### src/rtl/fetch_pkg.sv
// Shared types and constants for the instruction-fetch stage.
package fetch_pkg;

  localparam int unsigned FETCH_DATA_W   = 32;
  localparam logic [31:0] FETCH_RESET_PC = 32'hBFC0_0000;

  // Request tracking: idle, one live request, one killed request awaiting its response.
  typedef enum logic [1:0] {
    S_IDLE  = 2'd0,
    S_WAIT  = 2'd1,
    S_DRAIN = 2'd2
  } fetch_state_e;

  // Fetch-queue entry layout at the default data width.
  typedef struct packed {
    logic [FETCH_DATA_W-1:0] instr;
    logic [FETCH_DATA_W-1:0] pc;
    logic [FETCH_DATA_W-1:0] pc_plus4;
    logic                    pred_taken;
    logic [FETCH_DATA_W-1:0] pred_target;
  } fq_entry_t;

endpackage

### src/rtl/fetch_queue.sv
// Synchronous circular FIFO with push, pop, flush and occupancy count.
// DEPTH must be a power of two so the pointers wrap naturally.
module fetch_queue #(
  parameter int unsigned DEPTH = 4,
  parameter int unsigned WIDTH = 32
) (
  input  logic                   clk,
  input  logic                   rst_n,
  input  logic                   flush_i,
  input  logic                   push_i,
  input  logic [WIDTH-1:0]       push_data_i,
  input  logic                   pop_i,
  output logic [WIDTH-1:0]       head_data_o,
  output logic                   empty_o,
  output logic                   full_o,
  output logic [$clog2(DEPTH):0] count_o
);

  localparam int unsigned     PtrW   = $clog2(DEPTH);
  localparam int unsigned     CntW   = PtrW + 1;
  localparam logic [CntW-1:0] DepthC = CntW'(DEPTH);

  logic [WIDTH-1:0] mem_q [DEPTH];
  logic [PtrW-1:0]  wr_ptr_q, rd_ptr_q;
  logic [CntW-1:0]  count_q;
  logic             do_push, do_pop;

  assign empty_o     = (count_q == '0);
  assign full_o      = (count_q == DepthC);
  // Flush wins over any push or pop in the same cycle.
  assign do_push     = push_i && !flush_i;
  assign do_pop      = pop_i && !empty_o && !flush_i;
  assign head_data_o = mem_q[rd_ptr_q];
  assign count_o     = count_q;

  // Pointer and occupancy bookkeeping.
  always_ff @(posedge clk or negedge rst_n) begin
    if (!rst_n) begin
      wr_ptr_q <= '0;
      rd_ptr_q <= '0;
      count_q  <= '0;
    end else if (flush_i) begin
      wr_ptr_q <= '0;
      rd_ptr_q <= '0;
      count_q  <= '0;
    end else begin
      if (do_push) wr_ptr_q <= wr_ptr_q + PtrW'(1);
      if (do_pop)  rd_ptr_q <= rd_ptr_q + PtrW'(1);
      count_q <= count_q + CntW'(do_push) - CntW'(do_pop);
    end
  end

  // Entry storage; cleared on reset so the head reads zero out of reset.
  always_ff @(posedge clk or negedge rst_n) begin
    if (!rst_n) begin
      for (int i = 0; i < DEPTH; i++) mem_q[i] <= '0;
    end else if (do_push) begin
      mem_q[wr_ptr_q] <= push_data_i;
    end
  end

`ifndef SYNTHESIS
  // The producer must never push into a full queue unless it pops in the same cycle.
  assert property (@(posedge clk) disable iff (!rst_n)
                   !(push_i && full_o && !pop_i && !flush_i));
`endif

endmodule

### src/rtl/fetch_unit.sv
// Instruction-fetch stage: owns the PC, keeps one ICache request in flight,
// steers on BPU predictions and HDU redirects, and buffers results for decode.
// Optional macro FETCH_BYPASS_EN: a response arriving at an empty queue is
// presented on out_* in the same cycle and skips the queue if decode takes it.
module fetch_unit
  import fetch_pkg::*;
#(
  parameter int unsigned       DATA_W   = FETCH_DATA_W,
  parameter logic [DATA_W-1:0] RESET_PC = DATA_W'(FETCH_RESET_PC),
  parameter int unsigned       FQ_DEPTH = 4
) (
  input  logic                      clk,
  input  logic                      rst_n,
  input  logic                      redirect_valid,
  input  logic [DATA_W-1:0]         redirect_addr,
  output logic [DATA_W-1:0]         bpu_pc,
  input  logic                      bpu_taken,
  input  logic [DATA_W-1:0]         bpu_target,
  output logic                      ic_req_valid,
  output logic [DATA_W-1:0]         ic_req_addr,
  input  logic                      ic_req_ready,
  input  logic                      ic_resp_valid,
  input  logic [DATA_W-1:0]         ic_resp_instr,
  output logic                      out_valid,
  input  logic                      out_ready,
  output logic [DATA_W-1:0]         out_instr,
  output logic [DATA_W-1:0]         out_pc,
  output logic [DATA_W-1:0]         out_pc_plus4,
  output logic                      out_pred_taken,
  output logic [DATA_W-1:0]         out_pred_target,
  output logic [$clog2(FQ_DEPTH):0] fq_count
);

  typedef struct packed {
    logic [DATA_W-1:0] instr;
    logic [DATA_W-1:0] pc;
    logic [DATA_W-1:0] pc_plus4;
    logic              pred_taken;
    logic [DATA_W-1:0] pred_target;
  } entry_t;

  fetch_state_e      state_q;
  logic [DATA_W-1:0] pc_q;
  logic [DATA_W-1:0] infl_pc_q;
  logic              infl_taken_q;
  logic [DATA_W-1:0] infl_target_q;

  logic   fq_empty, fq_full;
  logic   req_ok, req_fire, resp_live, byp, push;
  entry_t resp_entry, head_entry, out_entry;

  // A request needs credit for its eventual push; a same-cycle pop is not counted.
  assign req_ok       = (state_q == S_IDLE) && !redirect_valid && !fq_full;
  assign req_fire     = req_ok && ic_req_ready;
  assign ic_req_valid = req_ok && rst_n;
  assign ic_req_addr  = pc_q;
  assign bpu_pc       = pc_q;

  // Only a response to a live request, not coinciding with a redirect, is kept.
  assign resp_live = (state_q == S_WAIT) && ic_resp_valid && !redirect_valid;

`ifdef FETCH_BYPASS_EN
  assign byp = resp_live && fq_empty;
`else
  assign byp = 1'b0;
`endif

  assign push = resp_live && !(byp && out_ready);

  assign resp_entry = '{
    instr:       ic_resp_instr,
    pc:          infl_pc_q,
    pc_plus4:    infl_pc_q + DATA_W'(4),
    pred_taken:  infl_taken_q,
    pred_target: infl_target_q
  };

  // PC steering, inflight capture and request-state tracking; redirect has priority.
  always_ff @(posedge clk or negedge rst_n) begin
    if (!rst_n) begin
      state_q       <= S_IDLE;
      pc_q          <= RESET_PC;
      infl_pc_q     <= '0;
      infl_taken_q  <= 1'b0;
      infl_target_q <= '0;
    end else if (redirect_valid) begin
      pc_q <= redirect_addr;
      unique case (state_q)
        S_WAIT:  state_q <= ic_resp_valid ? S_IDLE : S_DRAIN;
        S_DRAIN: if (ic_resp_valid) state_q <= S_IDLE;
        default: state_q <= S_IDLE;
      endcase
    end else begin
      unique case (state_q)
        S_IDLE: begin
          if (req_fire) begin
            infl_pc_q     <= pc_q;
            infl_taken_q  <= bpu_taken;
            infl_target_q <= bpu_target;
            pc_q          <= bpu_taken ? bpu_target : pc_q + DATA_W'(4);
            state_q       <= S_WAIT;
          end
        end
        S_WAIT:  if (ic_resp_valid) state_q <= S_IDLE;
        S_DRAIN: if (ic_resp_valid) state_q <= S_IDLE;
        default: state_q <= S_IDLE;
      endcase
    end
  end

  fetch_queue #(
    .DEPTH(FQ_DEPTH),
    .WIDTH($bits(entry_t))
  ) u_queue (
    .clk        (clk),
    .rst_n      (rst_n),
    .flush_i    (redirect_valid),
    .push_i     (push),
    .push_data_i(resp_entry),
    .pop_i      (out_ready),
    .head_data_o(head_entry),
    .empty_o    (fq_empty),
    .full_o     (fq_full),
    .count_o    (fq_count)
  );

  // Present the queue head, or the bypassed response when the queue is empty.
  always_comb begin
    out_entry = head_entry;
    if (byp) out_entry = resp_entry;
  end

  assign out_valid       = !fq_empty || byp;
  assign out_instr       = out_entry.instr;
  assign out_pc          = out_entry.pc;
  assign out_pc_plus4    = out_entry.pc_plus4;
  assign out_pred_taken  = out_entry.pred_taken;
  assign out_pred_target = out_entry.pred_target;

endmodule

### config.mk
export PLATFORM = asap7
export DESIGN_NAME = fetch_unit
export DESIGN_NICKNAME = d
export VERILOG_FILES = /design/src/rtl/fetch_pkg.sv /design/src/rtl/fetch_queue.sv /design/src/rtl/fetch_unit.sv
export SDC_FILE = /design/constraint.sdc
export NUM_CORES = 1
export LEC_CHECK = 0
export BUFFER_PORTS_ARGS = -buffer_cell BUFx3_ASAP7_75t_R
export CORE_MARGIN = 1.2
export CORE_UTILIZATION = 30
export CORNER = TC
export DETAILED_ROUTE_END_ITERATION = 6
export PLACE_DENSITY = 0.51
export SYNTH_ARGS = -nofsm -noshare
export SYNTH_HDL_FRONTEND = slang
export SYNTH_HIERARCHICAL = 1
export SYNTH_MINIMUM_KEEP_SIZE = 0
export SYNTH_SLANG_ARGS = --single-unit
### constraint.sdc
# times in ps, capacitances in fF
create_clock -name clk -period 530 [get_ports clk]
set_input_delay 26.5 -clock clk [delete_from_list [all_inputs] [get_ports clk]]
set_output_delay 26.5 -clock clk [all_outputs]
set_load 5 [all_outputs]
Word-level counts from Yosys, hierarchy flattened. Index checks and enable logic that the tools add are counted.

Flip-flop bits (word level): 622. Latch bits: 0. Memory bits (writable): 0. Bits in read-only memories: 0. Word-level logic and storage cells: 71. Memories: 0.

$add $sub $neg: 6. Multipliers: 0. Div/mod/pow operators: 0. Order comparisons: 3. Eq/ne operators: 4. Shifts and indexed selects: 0. Multiplexer cells: 21. Bitwise gates (word level): 3. Reduce and logical (&&, ||, !) cells: 22.

Operators by type and width (number): bitwise mux 516 bit (1); two-way mux 129 bit (3); binary-select mux 129 bit (select 2 bit) (1); demux 129 bit (select 2 bit) (1); two-way mux 32 bit (4); adder 32 x 3 -> 32 bit (second input constant) (2); two-way mux 2 bit (8); logical AND 1 bit (10); case mux 2 bit (2 select lines) (2); nonzero test 2 bit (4); greater-or-equal comparator 3 bit (second input constant) (2); NOT 2 -> 3 bit (2); adder 2 x 1 -> 2 bit (second input constant) (2); adder 3 x 1 -> 3 bit (1); equality test 3 bit (second input constant) (1); zero test 1 bit (3); zero test 3 bit (1); < comparator 3 x 1 -> 1 bit (second input constant) (1); two-way mux 3 bit (1); inequality test 3 bit (second input constant) (1); AND reduction 3 bit (1); subtractor 3 x 1 -> 3 bit (1); equality test 2 x 1 -> 1 bit (second input constant) (1); equality test 2 bit (second input constant) (1); other kinds (4) (4).

Depth between registers and ports, before layout. Gate-level depths: netlist (run 1).

Word-level depth: 7. Mapped depth: 10. Mapped depth without buffers: 9.

Cells and area by module. The synthesis (run 1) kept the hierarchy.

Modules (own cells, without submodules): fetch_queue (instances 1, cells each 3128, area each 427.486 sq um); fetch_unit (instances 1, cells each 622, area each 84.097 sq um).

Worst setup path before layout (run 1). No wires, ideal clock.

Path kind: reg-to-reg. Start point: reg infl_pc_q[2]. End point: reg u_queue/mem_q[64] (netlist name). Setup time: 8.3 ps. Data arrival time: 426.9 ps. Required time: 521.7 ps. Setup slack: 94.8 ps. Stages on the path, launching flop included: 10. Buffers on the path: 1. Clock period less this slack: 435.2 ps. Cell sequence: DFFASRHQNx1 OR5x1 OR5x1 BUFx3 OR3x1 OR4x1 OR3x1 XNOR2x1 OR5x1 OA21x2.

RTL lines: start, declared (RTL line fetch_unit.sv:44) `logic [DATA_W-1:0] infl_pc_q;`; start signal, assigned (RTL line fetch_unit.sv:97) `infl_pc_q <= pc_q;`; end signal, assigned by index (RTL line fetch_queue.sv:58) `mem_q[wr_ptr_q] <= push_data_i;`; end, declared (RTL line fetch_queue.sv:23) `logic [WIDTH-1:0] mem_q [DEPTH];`.

Final worst setup path (run 1).
Start point: reg u_queue.rd_ptr_q[0]. End point: out out_pc[7].

Cells in the longest elaborated chain, start to end: 4.

RTL lines: start, declared (RTL line fetch_queue.sv:24) `logic [PtrW-1:0] wr_ptr_q, rd_ptr_q;`; start signal, assigned (RTL line fetch_queue.sv:48) `if (do_pop) rd_ptr_q <= rd_ptr_q + PtrW'(1);`; NOT 2 -> 3 bit (not written as such) (RTL line fetch_queue.sv:33) `assign head_data_o = mem_q[rd_ptr_q];`; binary-select mux 129 bit (select 2 bit) (RTL line fetch_queue.sv:33); two-way mux 129 bit (not written as such) (2 in series) (RTL line fetch_queue.sv:33); end, declared (RTL line fetch_unit.sv:27) `output logic [DATA_W-1:0] out_pc,`.

No other way between the ends. The select of a mux whose other input is x is not followed.

==> impl_results.md, run 1 <==
* Status: finished, final reports clean
* Synthesized area per cell at ~0.14 um^2
* Initial Util at 0.303
* Final Cycle Share at 0.911
* DR pass1 iterations at 4
* First-pass GRT wire length at approximately 23000 um
* Multi-input combinational cell area at roughly 210 um^2
* Setup repair after global routing missed its margin: no
* FP Rows at between 150 and 200
* Commonest non-fill, non-tap cells in the layout: 623 x INVx1, 622 x DFFASRHQNx1, 622 x TIEHIx1
* Util after Layout at 0.349
* Fmax at a little over 2000 MHz
* CTS buffer count at 38
* Nets at 4774
* Commonest non-fill, non-tap cell in the layout: INVx1
* R2R Path Start: infl_pc_q[2]$_DFFE_PN0P_
* Critical path type: reg -> out
* Area Overhead vs Synth at 15.5%
* Register area share after synthesis at 0.461
* Final instance area at roughly 590 um^2
* Fin worst setup slack at 47.3 ps
* Die Wd at ~44 um
* CTS tree: built
* Leak at 459 nW
* DR vias at roughly 41000
* Crit Path Max Fanout at 58
* Worst Max-Slew Pin Slew at 289 ps
* Pin count of the biggest net entering global routing at between 150 and 200
* Cell count after synthesis at 3750
* Clk root buf: BUFx8
* Die H at 43.7 um
* Wirelength per Cell at ~3.2 um
* Final Hold Viols at 0
* Die Area at between 0.0015 and 0.002 mm^2
* Total Wirelength at roughly 16000 um
* Vias per std cell at 8.17
* Number of synthesized register bits at 622
* DP Wirelength at 9420 um
* Max_cap viols at 0
* R2r setup slk at between 50 and 60 ps
* # DRC at 0
* DR iter-0 viols at approximately 1100
* ANT nets after route at 0
* CORE AREA at 0.00169 mm^2
* Setup TNS at 0 ps
* Startpoint types: flop
* Postcts setup bufs at 0
* Max transition margin at 0.0961
* DP Area at 549 um^2
* CP required at just over 500 ps
* Gpl congestion at about 0.56
* Critical R2R Capture: u_queue/mem_q[193]$_DFFE_PN0P_
* Vias in the first global route at 35600
* Layout cell share with drive strength beyond 1 at 0.312
* N_diodes at 0
* H-tree depth at 2
* Fin crit period at 483 ps
* Setup Viol. Count Final at 0
* Hold/Removal Path Class: in -> async
* Post-Place Setup Slack at 59.3 ps
* Layout Skew at 10.3 ps
* Total GRT Usage at 0.0995
* Total power draw at about 4.4 mW
* R2R cell count at 8
* Max IR drop VDD at about 2.6 mV
* Clock latency on the worst-skew pair at 101 ps
* Num ports at ~300
* Crit. End Element: output pin
* Clock-pin slew on the worst setup and hold paths at around 17 ps
* # clock sinks at approximately 620
* Hold buffer count at cts at 323
* Critical Path AT at about 460 ps
* Pwr per Cell Area at 7480 mW/mm^2
* Final-layout fill cell count at slightly above 8000
* Longest Clk Path Bufs at 3
* Remaining global-route overflow at 0
* Max-slew violations at 0
* Number of I/O port buffers at 300
* Synth Cell Area at just over 500 um^2
* FF/Latch Area at 236 um^2
* Ys Warns at 33
* Distinct cells, synth at 36
==> state kept, by name, summed over array words and instances (netlist names) <==
| register | flops |
|---|---|
| u_queue/mem_q | 516 |
| bpu_pc | 32 |
| infl_pc_q | 32 |
| infl_target_q | 32 |
| u_queue/count_o | 3 |
| state_q | 2 |
| u_queue/rd_ptr_q | 2 |
| u_queue/wr_ptr_q | 2 |
| infl_taken_q | 1 |
==> layout make-up <==
type	count	share of cell area
clock buffers	56	0.0254
clock inverters	9	0.00165
inverters	628	0.0469
multi-input cells	2062	0.360
flip-flops and latches	622	0.399
well taps	381	0.0188
tie cells	622	0.0461
repair buffers	696	0.103
==> per-layer routing <==
metal / vias up / global-route usage / wire [um]
M7: - / 0 / 0
M6: 0 / 0 / 7
M5: 4 / 0.0132 / 318
M4: 237 / 0.0323 / 1770
M3: 2644 / 0.200 / 7950
M2: 24200 / 0.241 / 6430
M1: 14400 / - / -
==> Yosys cell counts, drive strengths merged <==
master,instances,area [um^2]
AO21,693,64.9
INV,628,27.5
DFFASRHQN,622,236
BUF,436,35.8
AND5,388,45.3
NAND2,166,14.5
OA21,164,16.7
NOR2,136,11.9
OR5,136,15.9
OA211,132,15.4
AND2,58,5.07
XNOR2,38,6.11
OR3,31,2.71
AO32,24,2.80
AO221,23,3.35
OAI21,17,1.98
OR4,15,1.55
OR2,13,1.14
AND3,11,0.962
AOI21,6,0.700
AND4,5,0.510
TIEHI,2,0.0875
XOR2,2,0.321
AOI211,1,0.175
AOI22,1,0.146
FA,1,0.204
NAND3,1,0.160
==> per-stage QoR <==
step	hold slack (ps)	std cells
global route	1.60	5076
global placement	40.6	4684
floorplan	-0.168	4370
CTS	0.0352	5072
finish	5.21	5076
detailed placement	41.2	4684
==> worst max-delay path by stage <==
stage / slack [ps] / to / from / cells past startpoint
detailed placement: 59 / u_queue/mem_q[322]$_DFFE_PN0P_ / infl_pc_q[2]$_DFFE_PN0P_ / 8
global route: 27 / out_pred_target[22] / u_queue/rd_ptr_q[0]$_DFFE_PN0P_ / 5
floorplan: 95 / u_queue/mem_q[64]$_DFFE_PN0P_ / infl_pc_q[2]$_DFFE_PN0P_ / 9
global placement: 64 / u_queue/mem_q[64]$_DFFE_PN0P_ / infl_pc_q[2]$_DFFE_PN0P_ / 8
finish: 47 / out_pc[7] / u_queue/rd_ptr_q[0]$_DFFE_PN0P_ / 6
CTS: 47 / out_pc[11] / u_queue/rd_ptr_q[0]$_DFFE_PN0P_ / 6
==> cells by family after synthesis <==
group | count (synthesis) | synth area share
AOI/OAI and AO/OA | 1061 | 0.207
xor gates and xnor gates | 40 | 0.0126
buffers and inverters | 1064 | 0.124
DFF | 622 | 0.461
other | 2 | 0.000171
and+or+nand+nor | 960 | 0.195
adders and majority gates | 1 | 0.000399
==> worst max-delay path, cell delays in order (launching register included) <==
cell and delay (ps):
DFFASRHQNx1 95, BUFx6f 41, BUFx6f 59, NAND2x1 15, OA211x2 40, AO21x1 25, BUFx3 25
==> report_power, final <==
group | internal, mW | switching, mW | total (mW)
Sequential | 1.23 | 0.112 | 1.34
Combinational | 0.760 | 1.19 | 1.95
Clock | 0.599 | 0.528 | 1.13
Total | 2.59 | 1.83 | 4.42
(Power assumes the default switching activity.)
==> inputs of run 2 (changes only) <==
--- a/config.mk
+++ b/config.mk
@@ -7,10 +7,11 @@
 export LEC_CHECK = 0
 export BUFFER_PORTS_ARGS = -buffer_cell BUFx3_ASAP7_75t_R
 export CORE_MARGIN = 1.2
-export CORE_UTILIZATION = 30
+export CORE_UTILIZATION = 35
 export CORNER = TC
 export DETAILED_ROUTE_END_ITERATION = 6
-export PLACE_DENSITY = 0.51
+export HOLD_SLACK_MARGIN = 10.0
+export PLACE_DENSITY = 0.56
 export SYNTH_ARGS = -nofsm -noshare
 export SYNTH_HDL_FRONTEND = slang
 export SYNTH_HIERARCHICAL = 1
==> run 2 against run 1 <==
Against the previous run: the flow now finishes with violations (max-slew violations); cell count grew 0.77%; sequential power is essentially flat; first-iteration DRC count decreased by 7.0%; sequential cell count is the same; fmax is 4.3% lower; clock-buffer cell count is the same; design area increased by 0.74%; setup slack worse by 22 ps; via count up 1.6%; largest power group unchanged.
==> impl_results.md, run 2 (synthesis gave the netlist of run 1 again) <==
* Status: finished with violations
* Failing checks: max-slew violations
* Setup repair after global routing missed its margin: no
* CP required at 503 ps (about the same)
* R2R Path Start: infl_pc_q[2]$_DFFE_PN0P_
* CTS tree: built
* ANT nets after route at 0 (unchanged)
* Max_cap viols at 0 (unchanged)
* FF/Latch Area at 236 um^2 (unchanged)
* FP Rows at 141 (-7.2%)
* CP endpoint: out_pc_plus4[16]
* Startpoint types: flop
* M4 WL at 1720 um (-3.3%)
* Fin worst setup slack at 25.6 ps (-21.7 ps)
* Remaining global-route overflow at 0 (unchanged)
* Critical Path AT at 478 ps (+22 ps)
* Critical path type: reg -> out
* H-tree depth at 2 (unchanged)
* Final-layout fill cell count at 7242 (-12%)
* Gpl congestion at 0.587 (+5.3%)
* Max reg flops at 516 (unchanged)
* Nets at 4836 (+1.3%)
* Setup Viol. Count Final at 0 (unchanged)
* Max IR drop VDD at 4.38 mV (+68%)
* CTS buffer count at 38 (unchanged)
* Layout Skew at 14.3 ps (+3.99 ps)
* Vias in the first global route at 35900 (+1.1%)
* Die Wd at 40.6 um (-7.0%)
* # DRC at 0 (unchanged)
* DP Area at 548 um^2 (-0.29%)
* CP Cell Sequence: BUFx10, BUFx10, OA211x2, AO21x1, BUFx3
* WP depth at 5 (-1)
* Pin count of the biggest net entering global routing at 211 (+17%)
* Max-slew violations at 188 (+188)
* Final Cycle Share at 0.952 (+0.0409)
* Leak at 463 nW (+0.93%)
* Clock latency on the worst-skew pair at 104 ps (+2 ps)
* M2 WL at 6040 um (-6.1%)
* DR iter-0 viols at 1039 (-7.0%)
* Crit. End Element: output pin
* Worst Max-Slew Pin Slew at 378 ps (+89.1 ps)
* Area Overhead vs Synth at 16.3%
* Hold/Removal Path Class: in -> reg
* CORE AREA at 0.00145 mm^2 (-14%)
* N_diodes at 0 (unchanged)
* Crit-path max cell delay at 90 ps (-5 ps)
* Commonest non-fill, non-tap cell in the layout: INVx1
* First-pass GRT wire length at 22900 um (-2.3%)
* Most used cell, CP: BUFx10
* Clock-pin slew on the worst setup and hold paths at 19 ps (+2 ps)
* DP Wirelength at 8930 um (-5.2%)
* Initial Util at 0.352 (+0.0494)
* Crit path max-delay cell type: DFFASRHQNx1
* Total GRT Usage at 0.111 (+0.0113)
* # clock sinks at 622 (unchanged)
* Num ports at 301 (unchanged)
* Most flop-heavy register: u_queue/mem_q
* Fin crit period at 504 ps (+21.7 ps)
* Number of I/O port buffers at 300 (unchanged)
* First element of the critical path: u_queue/rd_ptr_q[0]$_DFFE_PN0P_
* Pwr per Cell Area at 7460 mW/mm^2 (-0.28%)
* Layout cell share with drive strength beyond 1 at 0.321 (+0.00969)
* Fmax at 1980 MHz (-4.3%)
* Max transition margin at -0.182 (-0.278)
* Total Wirelength at 16000 um (-3.2%)
* Multi-input combinational cell area at 212 um^2 (unchanged)
* Clk root buf: BUFx8
* Vias per std cell at 8.24 (+0.81%)
* Longest Clk Path Bufs at 3 (unchanged)
* DR vias at 42200 (+1.6%)
* Final instance area at 595 um^2 (+0.74%)
* Crit path buffers/inverters at 3 (unchanged)
* DR pass1 iterations at 5 (+1)
* R2r setup slk at 70 ps (+19 ps)
* Critical R2R Capture: u_queue/mem_q[64]$_DFFE_PN0P_
* Placed Instances at 4649 (-0.75%)
* Crit Path Max Fanout at 95 (+64%)
* Die H at 40.6 um (-7.0%)
* Setup TNS at 0 ps (unchanged)
* WL M3 at 7760 um (-2.4%)
* Final Hold Viols at 0 (unchanged)
* Commonest non-fill, non-tap cells in the layout: 623 x INVx1, 622 x DFFASRHQNx1, 622 x TIEHIx1
* Wirelength per Cell at 3.12 um (-3.9%)
* Post-Place Setup Slack at 92.0 ps (+32.7 ps)
* Final Non-Filler Cells at 5115 (+0.77%)
* R2R cell count at 8 (unchanged)
* CP top delay family: buffers and inverters
* Die Area at 0.00165 mm^2 (-14%)
-- run 2: cell count changes in the layout (fill, tap and decap cells not counted), moves of 3 or more --
cell    previous run  this run
BUFx3            329       326
BUFx6f            29        24
INVx3              6        10
BUFx2            324       393
-- run 2: report_power, final --
part           leakage [nW]  internal, mW  total, mW  switching (mW)
Clock                  24.0         0.584       1.13           0.543
Sequential             93.3          1.23       1.34           0.112
Combinational           345         0.782       1.97            1.19
-- run 2: per-stage QoR --
step | util | hold WS (ps) | power [mW]
finish | 0.410 | 18.3 | 4.44
global route | 0.410 | 10.4 | 4.58
CTS | 0.408 | 10.1 | 4.44
detailed placement | 0.377 | 40.6 | 3.26
global placement | 0.377 | 40.5 | 3.26
floorplan | - | -0.168 | 2.74
-- run 2: worst min-delay path: stages --
cell	delay, ps
BUFx2	15
BUFx3	19
OA211x2	32
AO221x1	22
BUFx2	18
-- run 2: final cells by class --
type | instances | area share
multi-input combinational | 2062 | 0.357
clock buffer | 56 | 0.0243
sequential | 622 | 0.396
clock inverter | 14 | 0.00292
tap | 353 | 0.0173
timing repair buffer | 758 | 0.110
tie | 622 | 0.0457
inverter | 628 | 0.0465
-- run 2: repair_timing --
action / in CTS / in global routing
endpoints found under the hold margin: 317 / 0
setup buffers: 0 / 0
hold buffers: 390 / 0
-- run 2: worst min path at each step --
stage | from | to | slack (ps) | cells past startpoint
floorplan | rst_n | bpu_pc[22]$_DFFE_PN1P_ | -0.2 | 0
global placement | ic_resp_valid | state_q[1]$_DFFE_PN0P_ | 41 | 2
detailed placement | ic_resp_valid | state_q[1]$_DFFE_PN0P_ | 41 | 2
CTS | bpu_target[25] | infl_target_q[25]$_DFFE_PN0P_ | 10 | 6
global route | bpu_target[7] | bpu_pc[7]$_DFFE_PN0P_ | 10 | 5
finish | bpu_target[7] | bpu_pc[7]$_DFFE_PN0P_ | 18 | 5
-- run 2: layer usage --
metal / share of wire / track usage / up-vias
M4: 0.11 / 0.0280 / 343
M6: 0.00081 / 0 / 6
M2: 0.38 / 0.270 / 24200
M5: 0.026 / 0.0199 / 10
M7: 0.0012 / 0.00107 / -
M3: 0.49 / 0.224 / 3055
M1: - / - / 14500
